==> config.mk <==
export PLATFORM = ihp-sg13g2
export DESIGN_NAME = alu_arbiter
export DESIGN_NICKNAME = d
export VERILOG_FILES = /design/src/rtl/alu_arbiter_pkg.sv /design/src/rtl/alu_arbiter_alu.sv /design/src/rtl/alu_arbiter.sv
export SDC_FILE = /design/constraint.sdc
export NUM_CORES = 1
export LEC_CHECK = 0
export ABC_CLOCK_PERIOD_IN_PS = 6000
export BUFFER_PORTS_ARGS = -buffer_cell sg13g2_buf_2
export CAP_MARGIN = 20
export CORE_UTILIZATION = 30
export DETAILED_ROUTE_END_ITERATION = 8
export SYNTH_ARGS = -nofsm -noshare
export SYNTH_HDL_FRONTEND = slang
export SYNTH_SLANG_ARGS = --single-unit
==> constraint.sdc <==
create_clock -name clk -period 6 [get_ports clk]
set_input_delay 0.9 -clock clk [delete_from_list [all_inputs] [get_ports clk]]
set_output_delay 0.9 -clock clk [all_outputs]
set_load 0.02 [all_outputs]
==> src/rtl/alu_arbiter_pkg.sv <==
// Shared types and opcode constants for the two-requester ALU arbiter.
package alu_arbiter_pkg;

  typedef enum logic [1:0] {IDLE, EXEC, RESP} state_t;

  localparam logic [2:0] OP_ADD = 3'b000;
  localparam logic [2:0] OP_SUB = 3'b001;
  localparam logic [2:0] OP_MUL = 3'b010;
  localparam logic [2:0] OP_DIV = 3'b011;
  localparam logic [2:0] OP_AND = 3'b100;
  localparam logic [2:0] OP_OR  = 3'b101;
  localparam logic [2:0] OP_XOR = 3'b110;
  localparam logic [2:0] OP_NOR = 3'b111;

endpackage

==> src/rtl/alu_arbiter_alu.sv <==
// Combinational n-bit ALU; result is zero-extended to n+1 bits and forced to 0 when en is low.
module ALU
  import alu_arbiter_pkg::*;
#(
  parameter int n = 8
) (
  input  logic [n-1:0] A,
  input  logic [n-1:0] B,
  input  logic [2:0]   sel,
  input  logic         en,
  output logic [n:0]   Q
);

  logic [n-1:0] w_res;

  always_comb begin
    w_res = '0;
    if (en) begin
      case (sel)
        OP_ADD:  w_res = A + B;
        OP_SUB:  w_res = A - B;
        OP_MUL:  w_res = A * B;
        // Divide-by-zero returns all ones so the result is never X.
        OP_DIV:  w_res = (B == '0) ? '1 : A / B;
        OP_AND:  w_res = A & B;
        OP_OR:   w_res = A | B;
        OP_XOR:  w_res = A ^ B;
        OP_NOR:  w_res = ~(A | B);
        default: w_res = '0;
      endcase
    end
    Q = {1'b0, w_res};
  end

endmodule

==> src/rtl/alu_arbiter.sv <==
// Round-robin arbiter sharing one ALU between two requesters, IDLE/EXEC/RESP sequencing.
// Optional feature macro: ALU_ARBITER_DIVZERO_EN (divide-by-zero yields Q=0 and rsp_err=1).
module alu_arbiter
  import alu_arbiter_pkg::*;
#(
  parameter int n = 8
) (
  input  logic                clk,
  input  logic                rst_n,
  input  logic [1:0]          req_valid,
  output logic [1:0]          req_ready,
  input  logic [1:0][n-1:0]   req_A,
  input  logic [1:0][n-1:0]   req_B,
  input  logic [1:0][2:0]     req_sel,
  output logic                rsp_valid,
  input  logic                rsp_ready,
  output logic                rsp_id,
  output logic [n:0]          rsp_Q,
  output logic                rsp_err
);

  state_t       r_state;
  state_t       w_state_nxt;
  logic         r_last;
  logic [n-1:0] r_A;
  logic [n-1:0] r_B;
  logic [2:0]   r_sel;
  logic         r_id;
  logic [n:0]   r_rsp_Q;
  logic         r_rsp_err;

  logic         w_any;
  logic         w_grant;
  logic         w_accept;
  logic         w_en;
  logic         w_divzero;
  logic [1:0]   w_ready;
  logic [n:0]   w_alu_Q;

  // The pointer holds the last winner; on contention the other requester wins.
  always_comb begin
    w_any   = |req_valid;
    w_grant = (&req_valid) ? ~r_last : req_valid[1];
  end

  always_comb begin
    w_state_nxt = r_state;
    w_ready     = 2'b00;
    w_en        = 1'b0;
    w_accept    = 1'b0;
    case (r_state)
      IDLE: begin
        if (w_any) begin
          w_ready     = w_grant ? 2'b10 : 2'b01;
          w_accept    = 1'b1;
          w_state_nxt = EXEC;
        end
      end
      EXEC: begin
        w_en        = 1'b1;
        w_state_nxt = RESP;
      end
      RESP: begin
        if (rsp_ready) w_state_nxt = IDLE;
      end
      default: w_state_nxt = IDLE;
    endcase
  end

`ifdef ALU_ARBITER_DIVZERO_EN
  assign w_divzero = (r_sel == OP_DIV) && (r_B == '0);
`else
  assign w_divzero = 1'b0;
`endif

  ALU #(.n(n)) u_alu (
    .A   (r_A),
    .B   (r_B),
    .sel (r_sel),
    .en  (w_en),
    .Q   (w_alu_Q)
  );

  always_ff @(posedge clk) begin
    if (!rst_n) r_state <= IDLE;
    else        r_state <= w_state_nxt;
  end

  always_ff @(posedge clk) begin
    if (!rst_n) begin
      r_last    <= 1'b1;
      r_A       <= '0;
      r_B       <= '0;
      r_sel     <= '0;
      r_id      <= 1'b0;
      r_rsp_Q   <= '0;
      r_rsp_err <= 1'b0;
    end else begin
      if (w_accept) begin
        r_A    <= req_A[w_grant];
        r_B    <= req_B[w_grant];
        r_sel  <= req_sel[w_grant];
        r_id   <= w_grant;
        r_last <= w_grant;
      end
      if (r_state == EXEC) begin
        r_rsp_Q   <= w_divzero ? '0 : w_alu_Q;
        r_rsp_err <= w_divzero;
      end
    end
  end

  // r_id only changes on acceptance in IDLE, so it is stable throughout RESP.
  assign req_ready = w_ready;
  assign rsp_valid = (r_state == RESP);
  assign rsp_id    = r_id;
  assign rsp_Q     = r_rsp_Q;
  assign rsp_err   = r_rsp_err;

endmodule

* Word-level counts from Yosys, hierarchy flattened
Index checks and enable logic that the tools add are counted.
** Word-level totals
- Flip-flop bits (word level) :: 31
- Output and inout bits :: 14
- Logic and storage cells :: 53
** Cells by class
- Add/sub/neg operators :: 2
- Multipliers :: 1
- Div/mod/pow operators :: 1
- Order comparisons :: 1
- Eq/ne operators :: 11
- Multiplexer cells :: 19
- Bitwise operators :: 5
- Reductions and logical operators :: 6
** Operators with widths (number)
- $pmux W8 S8 :: 1
- $mux W8 :: 6
- $eq A3 B3 Y1 const B :: 4
- $mux W2 :: 5
- $add A8 B8 Y8 :: 1
- $and A8 B8 Y8 :: 1
- $div A8 B8 Y8 :: 1
- $logic_not A8 Y1 :: 1
- $mul A8 B8 Y8 :: 1
- $not A8 Y8 :: 1
- $or A8 B8 Y8 :: 1
- $sub A8 B8 Y8 :: 1
- $xor A8 B8 Y8 :: 1
- $eq A3 B2 Y1 const B :: 2
- $mux W3 :: 2
- $pmux W2 S3 :: 1
- $mux W1 :: 4
- $reduce_and A2 Y1 :: 2
- $eq A3 B1 Y1 const B :: 1
- $logic_not A3 Y1 :: 1
- $eq A2 B1 Y1 const B :: 1
- $eq A2 B2 Y1 const B :: 1
- $logic_not A2 Y1 :: 1
- $lt A1 B2 Y1 const B :: 1
- other kinds (4) :: 4

* Depth between registers and ports, before layout
Gate-level depths: netlist of run 1.
- Depth in word-level cells :: 5
- Mapped depth :: 40

* Cells and area by module
From an unflattened synthesis of run 1, not the netlist that was laid out.
** Second synthesis, totals
- Cell total of the unflattened synthesis :: 967
- Area, all modules :: 11074.2 µm²
** Modules (own cells, without submodules)
- ALU :: times used 1, cells each 803, area each 8049.6 µm², sequential area each 0.0 µm²
- alu_arbiter :: times used 1, cells each 164, area each 3024.6 µm², sequential area each 1567.6 µm²

* Worst setup path after synthesis of run 1
OpenSTA, ideal clock, no wires.
- Path kind :: flip-flop to flip-flop
- Start :: reg r_B[3]
- End :: reg r_rsp_Q[0], in the netlist rsp_Q[0]
- Arrival :: 4.563 ns
- Slack :: 1.313 ns
- Cell stages (with the launch flop) :: 36
- Buffers on the path :: 7
- Clock period less this slack :: 4.687 ns
- Cell sequence :: dfrbpq_1 > buf_16 > or4_1 > or4_1 > and2_1 > or4_1 > buf_8 > and2_2 > buf_8 > a221oi_1 > or4_1 > nor4_1 > nor4_2 > a21oi_2 > buf_4 > mux2_2 > mux2_1 > o21ai_1 > nand4_1 > or2_1 > buf_2 > a221oi_1 > a21oi_2 > a221oi_1 > o21ai_1 > o21ai_1 > a21o_1 > buf_8 > and2_2 > buf_8 > a221oi_1 > xnor2_1 > a221oi_1 > a21oi_1 > o21ai_1 > a21oi_1
** Between the ends
- Word-level cells in the longest chain between the ends :: 4
- Elaborated cells between the ends (all ways) :: 5
- Classes of those cells :: div (1); mux (3); reduce/logical (1)
** Ends and longest elaborated chain
- from (decl) :: line alu_arbiter.sv:26 : logic [n-1:0] r_B;
- from (signal assigned) :: line alu_arbiter.sv:101 : r_B <= req_B[w_grant];
- $div A8 B8 Y8 / $logic_not A8 Y1 (equally long branches) :: line alu_arbiter_alu.sv:24 : OP_DIV: w_res = (B == '0) ? '1 : A / B;
- $mux W8 (*) :: line alu_arbiter_alu.sv:24
- $pmux W8 S8 (*) :: line alu_arbiter_alu.sv:19 : case (sel)
- $mux W8 (*) :: line alu_arbiter_alu.sv:18 : if (en) begin
- to (signal assigned) :: line alu_arbiter.sv:107 : r_rsp_Q <= w_divzero ? '0 : w_alu_Q;
- to (decl) :: line alu_arbiter.sv:29 : logic [n:0] r_rsp_Q;
Every way passes the cells marked *; elsewhere a longest branch is shown, timed or not.
A chain may end at the register's enable or synchronous reset.

* Worst setup path in the final report of run 1
- Start :: reg r_B[0]
- End :: reg r_rsp_Q[0], in the netlist rsp_Q[0]
** Between the ends
- Word-level cells in the longest chain between the ends :: 4
- Elaborated cells between the ends (all ways) :: 12
- Classes of those cells :: add/sub (2); mul (1); div (1); mux (3); bitwise (4); reduce/logical (1)
** Ends and longest elaborated chain (line)
- $div A8 B8 Y8 (tied with other cells) :: alu_arbiter_alu.sv:24
- $mux W8 / $not A8 Y8 (equally long branches) :: alu_arbiter_alu.sv:24, alu_arbiter_alu.sv:28
- $pmux W8 S8 (*) :: alu_arbiter_alu.sv:19
- $mux W8 (*) :: alu_arbiter_alu.sv:18
Marks and branches as above.

==> reports/metrics.csv, run 1 <==
metric,value,unit
slowest_delay,0.30,ns
crit_path_top_delay_cell,a221oi_1,
fp.dieH,216,µm
pin_count,57,
cpMostUsedCell,o21ai_1,
synth_most_common_cell,nand2_1,
drive_above_1_share,8.09,%
n_antenna_cell,0,
worst_pin_slew,0.285,ns
syn_avg_cell_area,11.3,µm²
postCtsSetupBuffers,0,
cts.clk_slew.worst_paths,0.03,ns
max_slew_margin,88.7,%
total_leakage_power,1.37,µW
cp_top_family,compound AO/OA/AOI/OAI gates,
vias,6413,
ant_nets,0,
drt_first_pass_iters,5,
netlist_area,9850,µm²
htreeDepth,3,
yosysSeqAreaShare,15.4,%
synthTopCellsByCount,"nand2_1, a21oi_1, o21ai_1",
yosysUniqueCellTypes,39,
synth_warnings,1,
finalSetupViolations,0,
dieArea,46800,µm²
synth_area_leader_cell,dfrbpq_1,
numClockSinks,31,
final_nets,1008,
wl_per_cell,26.0,µm
tap_cells,0,
clock_latency,0.17,ns
ys_ff_latch,31,
seqCellArea,1520,µm²
metal3_wirelength,12100,µm
fin_ws,0.503,ns
cap_violations,0,
fmax,182,MHz
grt_pass1_wl,39000,µm
cts_tree,built,
min_path_type,register to register,
dp_hpwl,20700,µm
grt_max_degree,9,
rsz0062_at_grt,false,
n_fill_cell,2237,
multiInputGateArea,7380,µm²
dr_wl_metal4,1180,µm
cts_made_buffers,9,
grt_overflow,0,
grt_pass1_vias,6208,
gp_congestion,0.584,
track_usage,6.90,%
fin_crit,5.50,ns
drt_iter0_markers,471,
area_growth,7.37,%
clock_skew,0.00586,ns
syn-instance-count,875,
wl_metal2,11800,µm
hold_buffers,0,
powerDensity,116,nW/µm²
end_kind,register,
floorplan.initialDensity,30.7,%
cts-resized-gates,0,
die_x,216,µm
path_max_fanout,8,
synth_top_cell_area_share,15.4,%
route.detailed.drc,0,
fin_setup_tns,0,ns
drv_fanout,0,
clock-root-buffer,buf_8,
synth_ff_type,dfrbpq_1,
routed_wl,25100,µm
ir_drop,1470,µV
rows,47,
whs,0.312,ns
vias_per_cell,6.65,
dp_slack,0.596,ns
status,finished clean,
grt_antenna_before_repair,0,
finalCritPeriodShare,91.6,%
criticalPathCategory,register to register,
io_buffers,54,
synth_area_leaders,"dfrbpq_1, xnor2_1, a21oi_1",
start_kind,register,
cp.arrival,5.55,ns
core_area,32100,µm²
maxSlewViolCount,0,
clockBufferDepth,2,
crit_required,6.06,ns
cp_num_buf_inv,3,
finalHoldViolCount,0,
-- placed cells by master, fill, tap and decap left out --
master    netlist  layout
buf_8           4       9
a21o_1         17      17
o21ai_1        82      82
buf_1          61      78
mux2_2          1       1
or4_1           6       6
nand4_1        15      15
or3_1          10      10
inv_2           1       1
a221oi_1       24      24
xor2_1         26      26
nor2b_1        16      16
tielo           1       2
nor3_1         27      27
xnor2_1        65      65
and2_1         22      22
and3_1          6       6
a21oi_2         4       4
nor2_1         75      75
inv_1          29      30
nand3b_1        3       3
nor2_2          1       1
dfrbpq_1       31      31
nand2_1       106     106
a22oi_1        37      37
nand2b_1       27      27
nor4_1          9       9
and4_1          5       5
nor3_2          3       3
a21oi_1        90      90
or2_1          13      13
mux2_1          9       9
nor4_2          3       3
and2_2          2       2
buf_2          13      54
nand3_1        24      24
tiehi           1      31
-- registers in the layout, summed over array words and instances, names as in the netlist --
register / cells
rsp_Q: 8
r_last: 1
r_state: 2
r_A: 8
r_B: 8
rsp_id: 1
r_sel: 3
-- worst paths after layout --
kind,start,cells after the start,to,slack [ns]
max,r_B[0]$_SDFFE_PN0P_,31,rsp_Q[0]$_SDFFE_PN0P_,0.50
min,rsp_id$_SDFFE_PN0P_,2,rsp_id$_SDFFE_PN0P_,0.31
max reg2reg,r_B[0]$_SDFFE_PN0P_,31,rsp_Q[0]$_SDFFE_PN0P_,0.50
min reg2reg,rsp_id$_SDFFE_PN0P_,2,rsp_id$_SDFFE_PN0P_,0.31
-- tightest hold or removal path, delay by kind of cell (launching register included) --
family             cells  cell delay [ns]
AOI/OAI and AO/OA      1             0.07
DFF                    1             0.17
and+or+nand+nor        1             0.04
-- layer usage --
layer   part of all wire [%]  track usage [%]
Metal2                    47             16.1
Metal4                   4.7           0.0653
Metal3                    48             11.9
Metal5                 0.036                0
-- where the power goes --
group | internal (µW) | switching [µW]
Sequential | 308 | 18.0
Combinational | 277 | 448
Clock | 110 | 63.9
-- kinds of logic (layout without fill, tap and decap cells) --
group / count (synthesis) / after routing / share of synthesized area, %
and+or+nand+nor: 373 / 373 / 33.4
AOI/OAI and AO/OA: 254 / 254 / 26.2
buffers and inverters: 114 / 172 / 9.52
xor gates and xnor gates: 91 / 91 / 13.4
DFF: 31 / 31 / 15.4
muxes: 10 / 10 / 1.86
other: 2 / 33 / 0.147
-- area by class of cell --
cell class,instances,area share [%]
tie,33,2.26
inverter,30,1.56
clock inverter,1,0.0514
sequential,31,14.4
multi-input combinational,728,69.8
clock buffer,9,2.01
timing repair buffer,132,9.98
-- metrics by stage --
stage / instances / cell area (µm²) / util, % / power [µW]
4_1_cts: 964 / 10600 / 32.9 / 1220
6_report: 964 / 10600 / 32.9 / 1230
2_1_floorplan: 906 / 10100 / - / 927
5_1_grt: 964 / 10600 / 32.9 / 1310
3_3_place_gp: 954 / 10400 / 32.2 / 1030
3_5_place_dp: 954 / 10400 / 32.2 / 1040
No activity file was read; power rests on OpenSTA's default activity.
==> inputs of run 2 (changes only) <==
--- a/config.mk
+++ b/config.mk
@@ -8,8 +8,11 @@
 export ABC_CLOCK_PERIOD_IN_PS = 6000
 export BUFFER_PORTS_ARGS = -buffer_cell sg13g2_buf_2
 export CAP_MARGIN = 20
+export CORE_ASPECT_RATIO = 1.25
+export CORE_MARGIN = 30
 export CORE_UTILIZATION = 30
 export DETAILED_ROUTE_END_ITERATION = 8
+export SKIP_CTS_REPAIR_TIMING = 1
 export SYNTH_ARGS = -nofsm -noshare
 export SYNTH_HDL_FRONTEND = slang
 export SYNTH_SLANG_ARGS = --single-unit
==> run 2 against run 1 <==
Combinational power shrank 0.6%. Clock skew down 0.0017 ns. Sequential power about the same. Utilization fell by 0.33 points. Critical endpoint unchanged. Design area decreased by 0.21%. First-iteration DRC count fell by 8.5%. Maximum frequency increased by 1.1%. Critical path depth stayed put.
==> reports/metrics.csv, run 2 (same netlist as run 1, synthesis figures left out) <==
metric,value,unit,change
metal2_usage,15.1,%,-1.0 points
cts.clk_slew.worst_paths,0.02,ns,about the same
cts_tree,built,,
fp.dieH,263,µm,+21%
die_x,222,µm,+2.7%
powerDensity,116,nW/µm²,-0.31%
grt_overflow,0,,unchanged
end_kind,register,,
area_growth,7.14,%,
clockBufferDepth,2,,unchanged
multiInputGateArea,7380,µm²,unchanged
wl_per_cell,26.3,µm,+1.3%
tap_cells,0,,unchanged
crit_path_top_delay_cell,a221oi_1,,
final_common_cell,nand2_1,,
use_metal4,0.267,%,+0.20 points
grt_pass1_wl,39800,µm,+2.2%
grt_pass1_vias,6018,,-3.1%
start_kind,register,,
pin_count,57,,unchanged
clock-root-buffer,buf_8,,
r2r_cells,31,,unchanged
maxSlewViolCount,0,,unchanged
grt_busiest_layer,Metal2,,
fin_setup_tns,0,ns,unchanged
fmax,184,MHz,+1.1%
rsz0062_at_grt,false,,
floorplan.initialDensity,30.4,%,-0.24 points
cpMostUsedCell,o21ai_1,,
drt_first_pass_iters,5,,unchanged
rows,53,,+13%
worst_pin_slew,0.352,ns,+0.0674 ns
dieArea,58300,µm²,+25%
fin_area,10600,µm²,-0.21%
clock_latency,0.18,ns,about the same
crit_required,6.05,ns,about the same
ant_nets,0,,unchanged
drt_iter0_markers,431,,-8.5%
numClockSinks,31,,unchanged
vias,6363,,-0.78%
clock_skew,0.00420,ns,-0.00166 ns
hold_path_depth,2,,unchanged
grt_antenna_before_repair,0,,unchanged
core_area,32400,µm²,+0.80%
cap_violations,0,,unchanged
drv_fanout,0,,unchanged
dp_hpwl,21200,µm,+2.3%
n_fill_cell,2255,,+0.80%
finalSetupViolations,0,,unchanged
slowest_delay,0.31,ns,about the same
final_nets,1005,,-0.30%
route.detailed.drc,0,,unchanged
io_buffers,54,,unchanged
cts_made_buffers,9,,unchanged
seqCellArea,1520,µm²,unchanged
drive_above_1_share,8.12,%,+0.025 points
routed_wl,25300,µm,+1.0%
finalHoldViolCount,0,,unchanged
n_antenna_cell,0,,unchanged
grt_max_degree,9,,unchanged
criticalPathCategory,register to register,,
max_slew_margin,86.0,%,-2.7 points
finalCritPeriodShare,90.6,%,-1.0 points
min_path_type,register to register,,
status,finished clean,,
path_max_fanout,8,,unchanged
track_usage,5.81,%,-1.1 points
fin_crit,5.43,ns,-0.0622 ns
ir_drop,1990,µV,+36%
cp.arrival,5.49,ns,-0.06 ns
total_leakage_power,1.39,µW,+1.5%
vias_per_cell,6.62,,-0.47%
placed_area,10300,µm²,-0.21%
layout_common_cells,"nand2_1, a21oi_1, o21ai_1",,
gp_congestion,0.533,,-8.8%
use_metal3,8.57,%,-3.3 points
htreeDepth,3,,unchanged
-- run 2: cell types whose count changed in the layout (fill, tap and decap cells not counted) --
cell / before / now
buf_1: 78 / 75
-- run 2: layout make-up --
type,count,area share [%]
clock buffer,9,2.01
clock inverter,1,0.0516
inverter,30,1.56
multi-input combinational,728,69.9
sequential,31,14.4
tie,33,2.27
timing repair buffer,129,9.80
-- run 2: routing by layer --
layer / part of all wire [%] / wire length, µm
Metal5: 0.10 / 26
Metal4: 7.3 / 1850
Metal3: 41 / 10400
Metal2: 52 / 13100
-- run 2: path summary, 6_finish.rpt --
check,startpoint,endpoint,slack (ns)
max reg2reg,r_B[0]$_SDFFE_PN0P_,rsp_Q[0]$_SDFFE_PN0P_,0.57
max,r_B[0]$_SDFFE_PN0P_,rsp_Q[0]$_SDFFE_PN0P_,0.57
min reg2reg,rsp_id$_SDFFE_PN0P_,rsp_id$_SDFFE_PN0P_,0.32
min,rsp_id$_SDFFE_PN0P_,rsp_id$_SDFFE_PN0P_,0.32
-- run 2: critical path: cells and delay by family (launching register included) --
family | cells | cell delay, ns
compound gates | 16 | 2.56
simple gates | 10 | 1.68
buf+inv | 3 | 0.51
xor+xnor | 2 | 0.28
flops | 1 | 0.24
-- run 2: power by group --
| group | internal (µW) | switching (µW) | total [µW] |
|---|---|---|---|
| Clock | 110 | 62.5 | 174 |
| Combinational | 277 | 445 | 721 |
| Sequential | 308 | 16.7 | 324 |
| Total | 694 | 524 | 1220 |
-- run 2: stage by stage --
step	util (%)	total power (µW)	worst slack, ns	cells	hold WS, ns
4_1_cts	32.6	1220	0.669	961	0.316
3_3_place_gp	31.9	1030	0.855	951	0.300
6_report	32.6	1220	0.565	961	0.317
5_1_grt	32.6	1320	0.0496	961	0.330
2_1_floorplan	-	927	1.31	906	0.306
3_5_place_dp	31.9	1040	0.689	951	0.309
